===== config.mk =====
export PLATFORM = asap7
export DESIGN_NAME = mem_port_arbiter
export DESIGN_NICKNAME = d
export VERILOG_FILES = /design/src/rtl/mem_port_arbiter.sv
export SDC_FILE = /design/constraint.sdc
export NUM_CORES = 1
export LEC_CHECK = 0
export ABC_AREA = 1
export BUFFER_PORTS_ARGS = -buffer_cell BUFx4_ASAP7_75t_R
export CORE_ASPECT_RATIO = 0.6
export CORE_MARGIN = 1
export CORE_UTILIZATION = 40
export CORNER = BC
export DETAILED_ROUTE_END_ITERATION = 8
export PLACE_DENSITY = 0.77
export RECOVER_POWER = 50
export REMOVE_ABC_BUFFERS = 1
export SYNTH_ARGS = -nofsm -noshare
export SYNTH_HDL_FRONTEND = slang
export SYNTH_SLANG_ARGS = --single-unit

===== constraint.sdc =====
# times in ps, capacitances in fF
create_clock -name clk -period 380 [get_ports clk]
set_clock_uncertainty 15 [all_clocks]
set_input_delay 114 -clock clk [delete_from_list [all_inputs] [get_ports clk]]
set_output_delay 114 -clock clk [all_outputs]
set_load 1 [all_outputs]

===== src/rtl/mem_port_arbiter.sv =====
`default_nettype none
// mem_port_arbiter: single-port memory arbiter between instruction fetch and load/store.
// Data wins by default; a starvation counter forces fetch after MAX_WAIT consecutive denials.
module mem_port_arbiter #(
   parameter int ADDR_W   = 8,
   parameter int DATA_W   = 32,
   parameter int MAX_WAIT = 3
) (
   input  logic              clk,
   input  logic              reset,
   input  logic              if_req,
   input  logic [ADDR_W-1:0] if_addr,
   output logic              if_gnt,
   output logic              if_rvalid,
   output logic [DATA_W-1:0] if_rdata,
   input  logic              d_req,
   input  logic              d_we,
   input  logic [2:0]        d_func3,
   input  logic [ADDR_W-1:0] d_addr,
   input  logic [DATA_W-1:0] d_wdata,
   output logic              d_gnt,
   output logic              d_rvalid,
   output logic [DATA_W-1:0] d_rdata,
   output logic              stall,
   output logic [ADDR_W-1:0] mem_addr,
   output logic [DATA_W-1:0] mem_wdata,
   output logic [2:0]        mem_func3,
   output logic              mem_write,
   output logic              mem_read,
   output logic              mem_inst,
   input  logic [DATA_W-1:0] mem_rdata
);

   typedef enum logic [1:0] {
      IDLE  = 2'd0,
      FETCH = 2'd1,
      DATA  = 2'd2
   } last_e;

   localparam logic [3:0] C_MAX_WAIT = 4'(MAX_WAIT);

   last_e             last_q, last_d;
   logic [3:0]        wait_cnt_q, wait_cnt_d;
   logic              d_read_q, d_read_d;
   logic [DATA_W-1:0] if_rdata_q, d_rdata_q;
   logic              grant_if, grant_d;

   always_ff @(posedge clk or negedge reset) begin
      if (!reset) begin
         last_q     <= IDLE;
         wait_cnt_q <= 4'd0;
         d_read_q   <= 1'b0;
         if_rdata_q <= '0;
         d_rdata_q  <= '0;
      end else begin
         last_q     <= last_d;
         wait_cnt_q <= wait_cnt_d;
         d_read_q   <= d_read_d;
         if (grant_if) if_rdata_q <= mem_rdata;
         if (d_read_d) d_rdata_q  <= mem_rdata;
      end
   end

   // Everything combinational is gated by reset so outputs drop without a clock edge.
   always_comb begin
      grant_if   = 1'b0;
      grant_d    = 1'b0;
      stall      = 1'b0;
      wait_cnt_d = 4'd0;
      last_d     = IDLE;
      d_read_d   = 1'b0;
      mem_addr   = '0;
      mem_wdata  = '0;
      mem_func3  = 3'b000;
      mem_write  = 1'b0;
      mem_read   = 1'b0;
      mem_inst   = 1'b0;

      if (reset) begin
         if (if_req && d_req) begin
            stall = 1'b1;
            if (wait_cnt_q >= C_MAX_WAIT) begin
               grant_if = 1'b1;
            end else begin
               grant_d    = 1'b1;
               wait_cnt_d = wait_cnt_q + 4'd1;
            end
         end else if (if_req) begin
            grant_if = 1'b1;
         end else if (d_req) begin
            grant_d = 1'b1;
         end

         if (grant_if) begin
            last_d    = FETCH;
            mem_inst  = 1'b1;
            mem_read  = 1'b1;
            mem_func3 = 3'b010;
            mem_addr  = if_addr;
         end else if (grant_d) begin
            last_d    = DATA;
            d_read_d  = ~d_we;
            mem_addr  = d_addr;
            mem_func3 = d_func3;
            mem_wdata = d_wdata;
            mem_write = d_we;
            mem_read  = ~d_we;
         end
      end
   end

   assign if_gnt    = grant_if;
   assign d_gnt     = grant_d;
   assign if_rvalid = (last_q == FETCH);
   assign d_rvalid  = (last_q == DATA) && d_read_q;
   assign if_rdata  = if_rdata_q;
   assign d_rdata   = d_rdata_q;

endmodule
`default_nettype wire


==> results of run 1 <==
## placed cells by master, fill, tap and decap left out, drive strengths merged
| cell | instances |
|---|---|
| AND2 | 36 |
| AND3 | 2 |
| AOI21 | 1 |
| BUF | 234 |
| DFFASRHQN | 69 |
| INV | 85 |
| NAND2 | 111 |
| NAND3 | 64 |
| NOR2 | 4 |
| OAI21 | 42 |
| TIEHI | 69 |
## cells in the mapped netlist
master / count
TIEHIx1: 1
BUFx2: 16
DFFASRHQNx1: 69
AND2x2: 36
NAND2x1: 50
BUFx12f: 3
NAND2x2: 61
AOI21x1: 1
INVx1: 79
BUFx3: 9
NOR2x1: 4
BUFx6f: 2
AND3x1: 2
NAND3x1: 64
OAI21x1: 42
INVx2: 3
## logic make-up (layout without fill, tap and decap cells)
logic type,count (synthesis),after routing,synth area share
simple gates,217,217,0.418
buf+inv,112,319,0.102
flops,69,69,0.402
compound gates,43,43,0.0771
other cells,1,69,0.000672
## metrics by stage
step	TNS, ps	worst slack [ps]	std cells	util	total power [uW]
2_1_floorplan	-5115	-113	480	-	465
3_3_place_gp	0	20.8	774	0.561	617
3_5_place_dp	0	19.4	774	0.561	622
4_1_cts	0	19.7	789	0.571	804
5_1_grt	0	8.86	789	0.570	825
6_report	0	14.1	789	0.570	798
## worst reg2reg max path, delay by kind of cell (launching register included)
family	cells	stage delay [ps]
simple gates	3	49
compound gates	1	15
buf+inv	2	87
flops	1	55
## sequential cells by signal, summed over array words and instances (netlist names)
| signal | cells |
|---|---|
| d_rdata | 32 |
| d_read_q | 1 |
| wait_cnt_q | 2 |
| last_q | 2 |
| if_rdata | 32 |
## power groups by stage
stage | sequential [uW] | combinational [uW] | clock [uW]
after detailed placement | 288 | 334 | 0
final | 281 | 332 | 185
after global placement | 287 | 330 | 0
after CTS | 282 | 335 | 187
after floorplan | 286 | 179 | 0
after global routing | 284 | 347 | 194
## per-layer routing
layer | vias to the layer above | global-route usage
M2 | 2558 | 0.198
M6 | 0 | 0
M1 | 1797 | -
M7 | - | 0
M5 | 0 | 0.0227
M3 | 373 | 0.151
M4 | 117 | 0.0591
## worst paths after layout
path / slack, ps / to / start / depth (start not counted)
setup reg to reg: 145 / d_rdata[5]$_DFFE_PN0P_ / wait_cnt_q[0]$_DFF_PN0_ / 6
hold reg to reg: 29 / d_rdata[9]$_DFFE_PN0P_ / d_rdata[9]$_DFFE_PN0P_ / 3
setup / recovery: 14 / mem_addr[2] / reset / 7
min in group asynchronous: 80 / if_rdata[24]$_DFFE_PN0P_ / reset / 2
hold / removal: 29 / d_rdata[9]$_DFFE_PN0P_ / d_rdata[9]$_DFFE_PN0P_ / 3
max in group asynchronous: 213 / d_rdata[21]$_DFFE_PN0P_ / reset / 2
## final cells by class
| class | instances | area [sq um] | share of cell area |
|---|---|---|---|
| tie cells | 69 | 3.02 | 0.0332 |
| multi-input cells | 260 | 32.2 | 0.354 |
| flip-flops and latches | 69 | 26.2 | 0.287 |
| clock inverters | 3 | 0.248 | 0.00272 |
| well taps | 72 | 2.10 | 0.0231 |
| clock buffers | 12 | 1.30 | 0.0143 |
| inverters | 82 | 3.63 | 0.0399 |
| repair buffers | 222 | 22.3 | 0.245 |
==> out/summary.md, run 1 <==
• **final number of setup-violating endpoints** 0
• **Post-Route WL** 1580 um
• **Die Span X** 18.5 um
• **Detail Route Antenna Nets** 0
• **Initial Util** 0.408
• **DRT M2 WL** 582 um
• **number of pins with negative max-slew slack in the final report** 0
• **length of the first detailed-routing pass in iterations** 3
• **sequential-to-total area share from yosys stat** 0.402
• **final hold viol count** 0
• **number of antenna repair diodes** 0
• **startpoint-to-endpoint class of the critical path** in2out
• **pin slew with the least headroom to its limit** 174 ps
• **Critical Path Fanout Max** 12
• **detailed-routed wire length on M4** 248 um
• **quantity of hold-fixing buffers added after cts** 0
• **clock-pin transition on the worst setup and hold timing paths** 17 ps
• **startpoint class of the critical path** input port
• **global-route wire length before repair** 2430 um
• **pin count of the biggest net entering global routing** 46
• **fin nets** 801
• **total number of placement rows** 36
• **Cell Area, Synth** 65.1 sq um
• **detailed-placement wirelength estimate** 1280 um
• **global router's overall resource usage** 0.0870
• **number of global-route vias before repair** 4821
• **nature of the critical path endpoint** output pin
• **RSZ-0062 raised after global routing** no
• **post-detailed-route via-to-cell ratio** 6.14
• **post-route standard cell area excluding fillers** 91.0 sq um
• **number of DRC violations after detailed-routing iteration 0** 100
• **cell-by-cell listing of the critical path** BUFx4 > NAND2x1 > AOI21x1 > BUFx2 > NAND2x1 > OAI21x1 > BUFx4
• **highest metal layer with signal wires** M5
• **Synth Instances** 442
• **Skew-Pair Late Insertion Delay** 45 ps
• **post-CTS sizing** 0
• **buffers from clock root to sink, at most** 2
• **maxcap violations** 0
• **proportion of layout cells with a drive suffix above 1** 0.470
• **achievable frequency** 2730 MHz
• **placed standard-cell area** 89.6 sq um
• **worst hold slack after final layout** 28.9 ps
• **Flop pwr share** 0.353
• **Area Growth Syn to Fin** 39.8%
• **post-synth cell types** 16
• **RD Place Congestion** 0.547
• **post-route minimum period** 366 ps
• **internal power** 517 uW
• **Max-Slew Margin vs Limit** 0.457
• **IO Pins** 203
• **post-synth top area cell** DFFASRHQNx1
• **M3 wire len** 640 um
• **arrival time reported for the critical path endpoint** 237 ps
• **number of clock sinks seen by CTS** 69
• **relative contribution of the clock network to total power** 0.232
• **max incr delay on CP** 30 ps
• **worst path buffer plus inverter count** 3
• **total die area** 219 sq um
• **leakage power figure** 0.0511 uW
• **buffer cell driving the clock tree root** BUFx4
• **final global-route overflow total** 0
• **result of the run** completed
• **worst vdd rail ir drop** 0.00367 V
• **data required time at the worst endpoint** 251 ps
• **Final period util** 0.963
• **Hold WC Path Type** reg2reg
• **cell class contributing the biggest share of worst-path delay** buffers and inverters
• **placeable core region** 160 sq um
• **combinational share of power** 0.416
• **switching power summed over all nets** 281 uW
• **total via count after detailed routing** 4845
• **proportion of total power due to net switching** 0.353
• **number of buffers added on ports** 202
• **total number of H-tree levels** 3
• **Slowest-stage cell, CP** BUFx2
• **vertical extent of the die** 11.9 um
• **ratio of total power to cell area** 8770 nW/um^2
• **number of synthesized register bits** 69
• **syn avg cell area** 0.147 sq um
• **FILL cells** 814
• **clock tree from TritonCTS** built
• **number of setup buffers added after CTS** 0
• **total number of yosys warnings** 1
• **Routed WL per cell** 2.00 um
• **largest cells by area after synthesis** DFFASRHQNx1 (40%), NAND3x1 (16%), NAND2x2 (14%)
• **total clock buffers created by CTS** 9
• **top-area cell type share of the netlist area** 0.402
• **number of DRC violations after detailed routing** 0
(Power assumes the default switching activity.)
==> inputs of run 2 (changes only) <==
Settings changed: BUFFER_PORTS_ARGS -buffer_cell BUFx4_ASAP7_75t_R to -buffer_cell BUFx2_ASAP7_75t_R.
==> run 2 against run 1 <==
  * Sequential share of layout area is 1.9 points higher
  * Global-route usage is 0.23 points lower
  * Die area did not move
  * Non-clock buffer count decreased by 1
  * Critical endpoint is now mem_addr[1]
  * Highest routed layer unchanged
==> out/summary.md, run 2 (synthesized netlist as in run 1, its figures left out) <==
• **number of cells traversed by the worst hold path** 3
• **startpoint-to-endpoint class of the critical path** in2out
• **ratio of total power to cell area** 9140 nW/um^2
• **total number of placement rows** 36
• **Detail Route Antenna Nets** 0
• **detailed-routed wire length on M4** 236 um
• **M3 track demand over resource in global routing** 0.151
• **maxcap violations** 0
• **number of DRC violations after detailed routing** 0
• **DRT M2 WL** 565 um
• **cell-by-cell listing of the critical path** BUFx2 > NAND2x1 > AOI21x1 > BUFx6f > NAND2x1 > OAI21x1 > BUFx2
• **Area Growth Syn to Fin** 31.3%
• **global-route wire length before repair** 2340 um
• **total clock buffers created by CTS** 9
• **post-route minimum period** 363 ps
• **GR Layer Usage M2** 0.190
• **final global-route overflow total** 0
• **proportion of layout cells with a drive suffix above 1** 0.470
• **number of antenna repair diodes** 0
• **startpoint class of the critical path** input port
• **most used routing layer in global routing** M2
• **number of setup buffers added after CTS** 0
• **placeable core region** 160 sq um
• **detailed-placement wirelength estimate** 1250 um
• **Critical Path Fanout Max** 32
• **pin slew with the least headroom to its limit** 174 ps
• **leakage power figure** 0.0452 uW
• **worst vdd rail ir drop** 0.00310 V
• **post-detailed-route via-to-cell ratio** 6.10
• **final setup TNS** 0 ps
• **Inst Count DP** 773
• **number of DRC violations after detailed-routing iteration 0** 95
• **Initial Util** 0.408
• **RD Place Congestion** 0.537
• **number of pins with negative max-slew slack in the final report** 0
• **length of the first detailed-routing pass in iterations** 4
• **Slowest-stage cell, CP** BUFx6f
• **result of the run** completed
• **number of clock sinks seen by CTS** 69
• **vertical extent of the die** 11.9 um
• **Skew-Pair Late Insertion Delay** 46 ps
• **data required time at the worst endpoint** 251 ps
• **top library cells by usage in the layout, fill and taps aside** BUFx2 (209), INVx1 (79), DFFASRHQNx1 (69), TIEHIx1 (69), NAND3x1 (64)
• **fin nets** 800
• **nature of the critical path endpoint** output pin
• **number of standard cells in the final layout excluding fillers** 789
• **M4 Use GR** 0.0553
• **RSZ-0062 raised after global routing** no
• **path depth of the worst reg2reg path** 7
• **Final period util** 0.956
• **quantity of hold-fixing buffers added after cts** 0
• **total die area** 219 sq um
• **total number of H-tree levels** 3
• **final hold viol count** 0
• **Routed WL per cell** 1.95 um
• **pin count of the biggest net entering global routing** 40
• **worst setup slack before clock tree synthesis** 18.5 ps
• **Final Worst Setup Slack** 16.6 ps
• **IO Pins** 203
• **clock tree from TritonCTS** built
• **most common cell after layout, fill and taps aside** BUFx2
• **Post-Route WL** 1540 um
• **clock-pin transition on the worst setup and hold timing paths** 17 ps
• **max incr delay on CP** 26 ps
• **number of global-route vias before repair** 4720
• **achievable frequency** 2750 MHz
• **number of buffers added on ports** 202
• **arrival time reported for the critical path endpoint** 234 ps
• **global router's overall resource usage** 0.0847
• **buffers from clock root to sink, at most** 2
• **Hold WC Path Type** reg2reg
• **final number of setup-violating endpoints** 0
• **buffer cell driving the clock tree root** BUFx4
• **post-CTS sizing** 0
• **M3 wire len** 626 um
• **Die Span X** 18.5 um
• **total via count after detailed routing** 4811
• **Max-Slew Margin vs Limit** 0.458
## run 2: worst paths after layout
| check | to | start | slack [ps] |
|---|---|---|---|
| max | mem_addr[1] | d_req | 17 |
| min | d_rdata[8]$_DFFE_PN0P_ | d_rdata[8]$_DFFE_PN0P_ | 29 |
| max reg2reg | if_rdata[21]$_DFFE_PN0P_ | wait_cnt_q[0]$_DFF_PN0_ | 140 |
| min reg2reg | d_rdata[8]$_DFFE_PN0P_ | d_rdata[8]$_DFFE_PN0P_ | 29 |
| max in group asynchronous | if_rdata[20]$_DFFE_PN0P_ | reset | 226 |
| min in group asynchronous | d_rdata[28]$_DFFE_PN0P_ | reset | 81 |
## run 2: worst max-delay path, delay by kind of cell
| kind | cells | cell delay, ps |
|---|---|---|
| AO/OA/AOI/OAI | 2 | 27 |
| AND/OR/NAND/NOR | 2 | 31 |
| buffers and inverters | 3 | 58 |
## run 2: power breakdown
group          internal, uW  total (uW)  switching [uW]
sequential              269         281            12.7
clock                   110         215             105
combinational           117         285             168
## run 2: cell type report
| cell class | instances | area (sq um) |
|---|---|---|
| tap | 72 | 2.10 |
| timing repair buffer | 221 | 16.4 |
| sequential | 69 | 26.2 |
| fill | 833 | 74.1 |
| multi-input combinational | 260 | 32.2 |
| tie | 69 | 3.02 |
| clock buffer | 12 | 1.56 |
| clock inverter | 4 | 0.335 |
| inverter | 82 | 3.63 |
## run 2: through the flow
step                      hold slack, ps  utilization  total power (uW)  area [sq um]
after global placement              28.9        0.524               571          83.6
final                               29.0        0.535               781          85.4
after floorplan                     30.1            -               465          65.0
after detailed placement            29.4        0.524               575          83.6
after global routing                31.1        0.535               809          85.4
after CTS                           29.6        0.536               787          85.5
## run 2: per-layer routing
layer / part of all wire / vias to the layer above
M7: 0 / -
M6: 0 / 0
M5: 0.070 / 0
M4: 0.15 / 118
M3: 0.41 / 388
M2: 0.37 / 2509
M1: - / 1796
==> inputs of run 3 (changes only) <==
Settings changed: CELL_PAD_IN_SITES_DETAIL_PLACEMENT from default to 1, CELL_PAD_IN_SITES_GLOBAL_PLACEMENT from default to 2, CORE_UTILIZATION 40 to 32, PLACE_DENSITY 0.77 to 0.92.
==> run 3 against run 2 <==
  * Register-to-register slack worse by 14 ps
  * Core utilization is 11 points lower
  * Combinational power is 4% lower
  * Hold slack better by 0.86 ps
  * Cell count is 0.63% higher
  * Highest routed layer unchanged
  * First-iteration DRC count is 35% lower
  * Setup slack better by 5.9 ps
  * Sequential power hardly changed
  * Power is 0.88% higher
  * Critical path depth stayed put
==> out/summary.md, run 3 (synthesized netlist as in run 1, its figures left out) <==
• **result of the run** completed
• **post-detailed-route via-to-cell ratio** 6.05
• **clock-pin transition on the worst setup and hold timing paths** 17 ps
• **final number of setup-violating endpoints** 0
• **Slowest-stage cell, CP** BUFx6f
• **number of pins with negative max-slew slack in the final report** 0
• **Final period util** 0.941
• **pin slew with the least headroom to its limit** 185 ps
• **worst vdd rail ir drop** 0.00249 V
• **global-route wire length before repair** 2570 um
• **buffer cell driving the clock tree root** BUFx4
• **Detail Route Antenna Nets** 0
• **maxcap violations** 0
• **Routed WL per cell** 2.10 um
• **startpoint-to-endpoint class of the critical path** in2out
• **post-route standard cell area excluding fillers** 84.4 sq um
• **vertical extent of the die** 13.0 um
• **top library cells by usage in the layout, fill and taps aside** BUFx2 (212), INVx1 (79), NAND2x1 (71)
• **placed standard-cell area** 83.7 sq um
• **Die Span X** 20.4 um
• **nature of the critical path endpoint** output pin
• **final setup TNS** 0 ps
• **fin nets** 798
• **leakage power figure** 0.0436 uW
• **number of antenna repair diodes** 0
• **max incr delay on CP** 25 ps
• **Skew-Pair Late Insertion Delay** 46 ps
• **Area Growth Syn to Fin** 29.6%
• **proportion of layout cells with a drive suffix above 1** 0.438
• **placeable core region** 198 sq um
• **cell-by-cell listing of the critical path** BUFx2 > NAND2x1 > AOI21x1 > BUFx6f > NAND2x1 > OAI21x1 > BUFx2
• **most common cell after layout, fill and taps aside** BUFx2
• **number of DRC violations after detailed-routing iteration 0** 62
• **number of clock sinks seen by CTS** 69
• **length of the first detailed-routing pass in iterations** 2
• **final global-route overflow total** 0
• **Final Worst Setup Slack** 22.5 ps
• **worst setup slack before clock tree synthesis** 19.3 ps
• **clock tree from TritonCTS** built
• **IO Pins** 203
• **total via count after detailed routing** 4803
• **RD Place Congestion** 0.560
• **post-route minimum period** 358 ps
• **Initial Util** 0.328
• **number of DRC violations after detailed routing** 0
• **post-CTS sizing** 0
• **number of global-route vias before repair** 4876
• **startpoint class of the critical path** input port
• **buffers from clock root to sink, at most** 2
• **Hold WC Path Type** reg2reg
• **total die area** 266 sq um
• **Post-Route WL** 1670 um
• **final hold viol count** 0
• **Critical Path Fanout Max** 25
• **arrival time reported for the critical path endpoint** 229 ps
• **number of setup buffers added after CTS** 0
• **total clock buffers created by CTS** 9
• **RSZ-0062 raised after global routing** no
• **data required time at the worst endpoint** 251 ps
• **total number of H-tree levels** 3
• **pin count of the biggest net entering global routing** 56
• **cell class contributing the biggest share of worst-path delay** buffers and inverters
• **quantity of hold-fixing buffers added after cts** 0
• **ratio of total power to cell area** 9340 nW/um^2
• **global router's overall resource usage** 0.0784
• **total number of placement rows** 40
• **worst path buffer plus inverter count** 3
• **number of buffers added on ports** 202
• **Max-Slew Margin vs Limit** 0.422
• **detailed-placement wirelength estimate** 1350 um
• **achievable frequency** 2800 MHz
## run 3: cell count changes in the layout (fill, tap and decap cells not counted), sizes merged
cell  before  now
INV       86   83
## run 3: final cells by class
| class | instances | area, sq um |
|---|---|---|
| Fill cell | 1300 | 114 |
| Clock inverter | 1 | 0.102 |
| Inverter | 82 | 3.63 |
| Clock buffer | 14 | 1.92 |
| Sequential cell | 69 | 26.2 |
| Timing Repair Buffer | 219 | 16.2 |
| Tie cell | 69 | 3.02 |
| Multi-Input combinational cell | 260 | 31.0 |
| Tap cell | 80 | 2.33 |
## run 3: worst min-delay path, stage by stage (launching register included)
cell,delay (ps)
DFFASRHQNx1,39
INVx1,9
OAI21x1,6
NAND2x1,5
## run 3: metal layers
metal | track usage | part of all wire | vias to the layer above | wire length (um)
M7 | 0 | 0 | - | 0
M6 | 0 | 0 | 0 | 0
M5 | 0.0222 | 0.048 | 0 | 80
M4 | 0.0647 | 0.17 | 91 | 286
M3 | 0.135 | 0.40 | 338 | 666
M2 | 0.168 | 0.38 | 2583 | 637
M1 | - | - | 1791 | -
## run 3: where the power goes
part	switching, uW	internal, uW	total, uW
Sequential	12.5	269	282
Clock	99.4	132	232
Combinational	163	112	274
Total	275	513	788
## run 3: through the flow
| stage | cells | utilization | total power, uW | hold slack [ps] |
|---|---|---|---|---|
| floorplan | 480 | - | 465 | 30.1 |
| global placement | 779 | 0.422 | 572 | 29.0 |
| detailed placement | 779 | 0.422 | 577 | 29.9 |
| CTS | 794 | 0.432 | 809 | 30.1 |
| global route | 794 | 0.425 | 819 | 32.0 |
| finish | 794 | 0.425 | 788 | 29.9 |
## run 3: final timing paths
path	from	to	slack (ps)	cells after the start
min in group asynchronous	reset	wait_cnt_q[1]$_DFF_PN0_	74	2
worst min-delay path	d_rdata[1]$_DFFE_PN0P_	d_rdata[1]$_DFFE_PN0P_	30	3
worst max-delay path	reset	mem_addr[1]	22	7
worst min register to register	d_rdata[1]$_DFFE_PN0P_	d_rdata[1]$_DFFE_PN0P_	30	3
worst max register to register	wait_cnt_q[0]$_DFF_PN0_	d_rdata[27]$_DFFE_PN0P_	126	6
max in group asynchronous	reset	d_rdata[11]$_DFFE_PN0P_	205	2
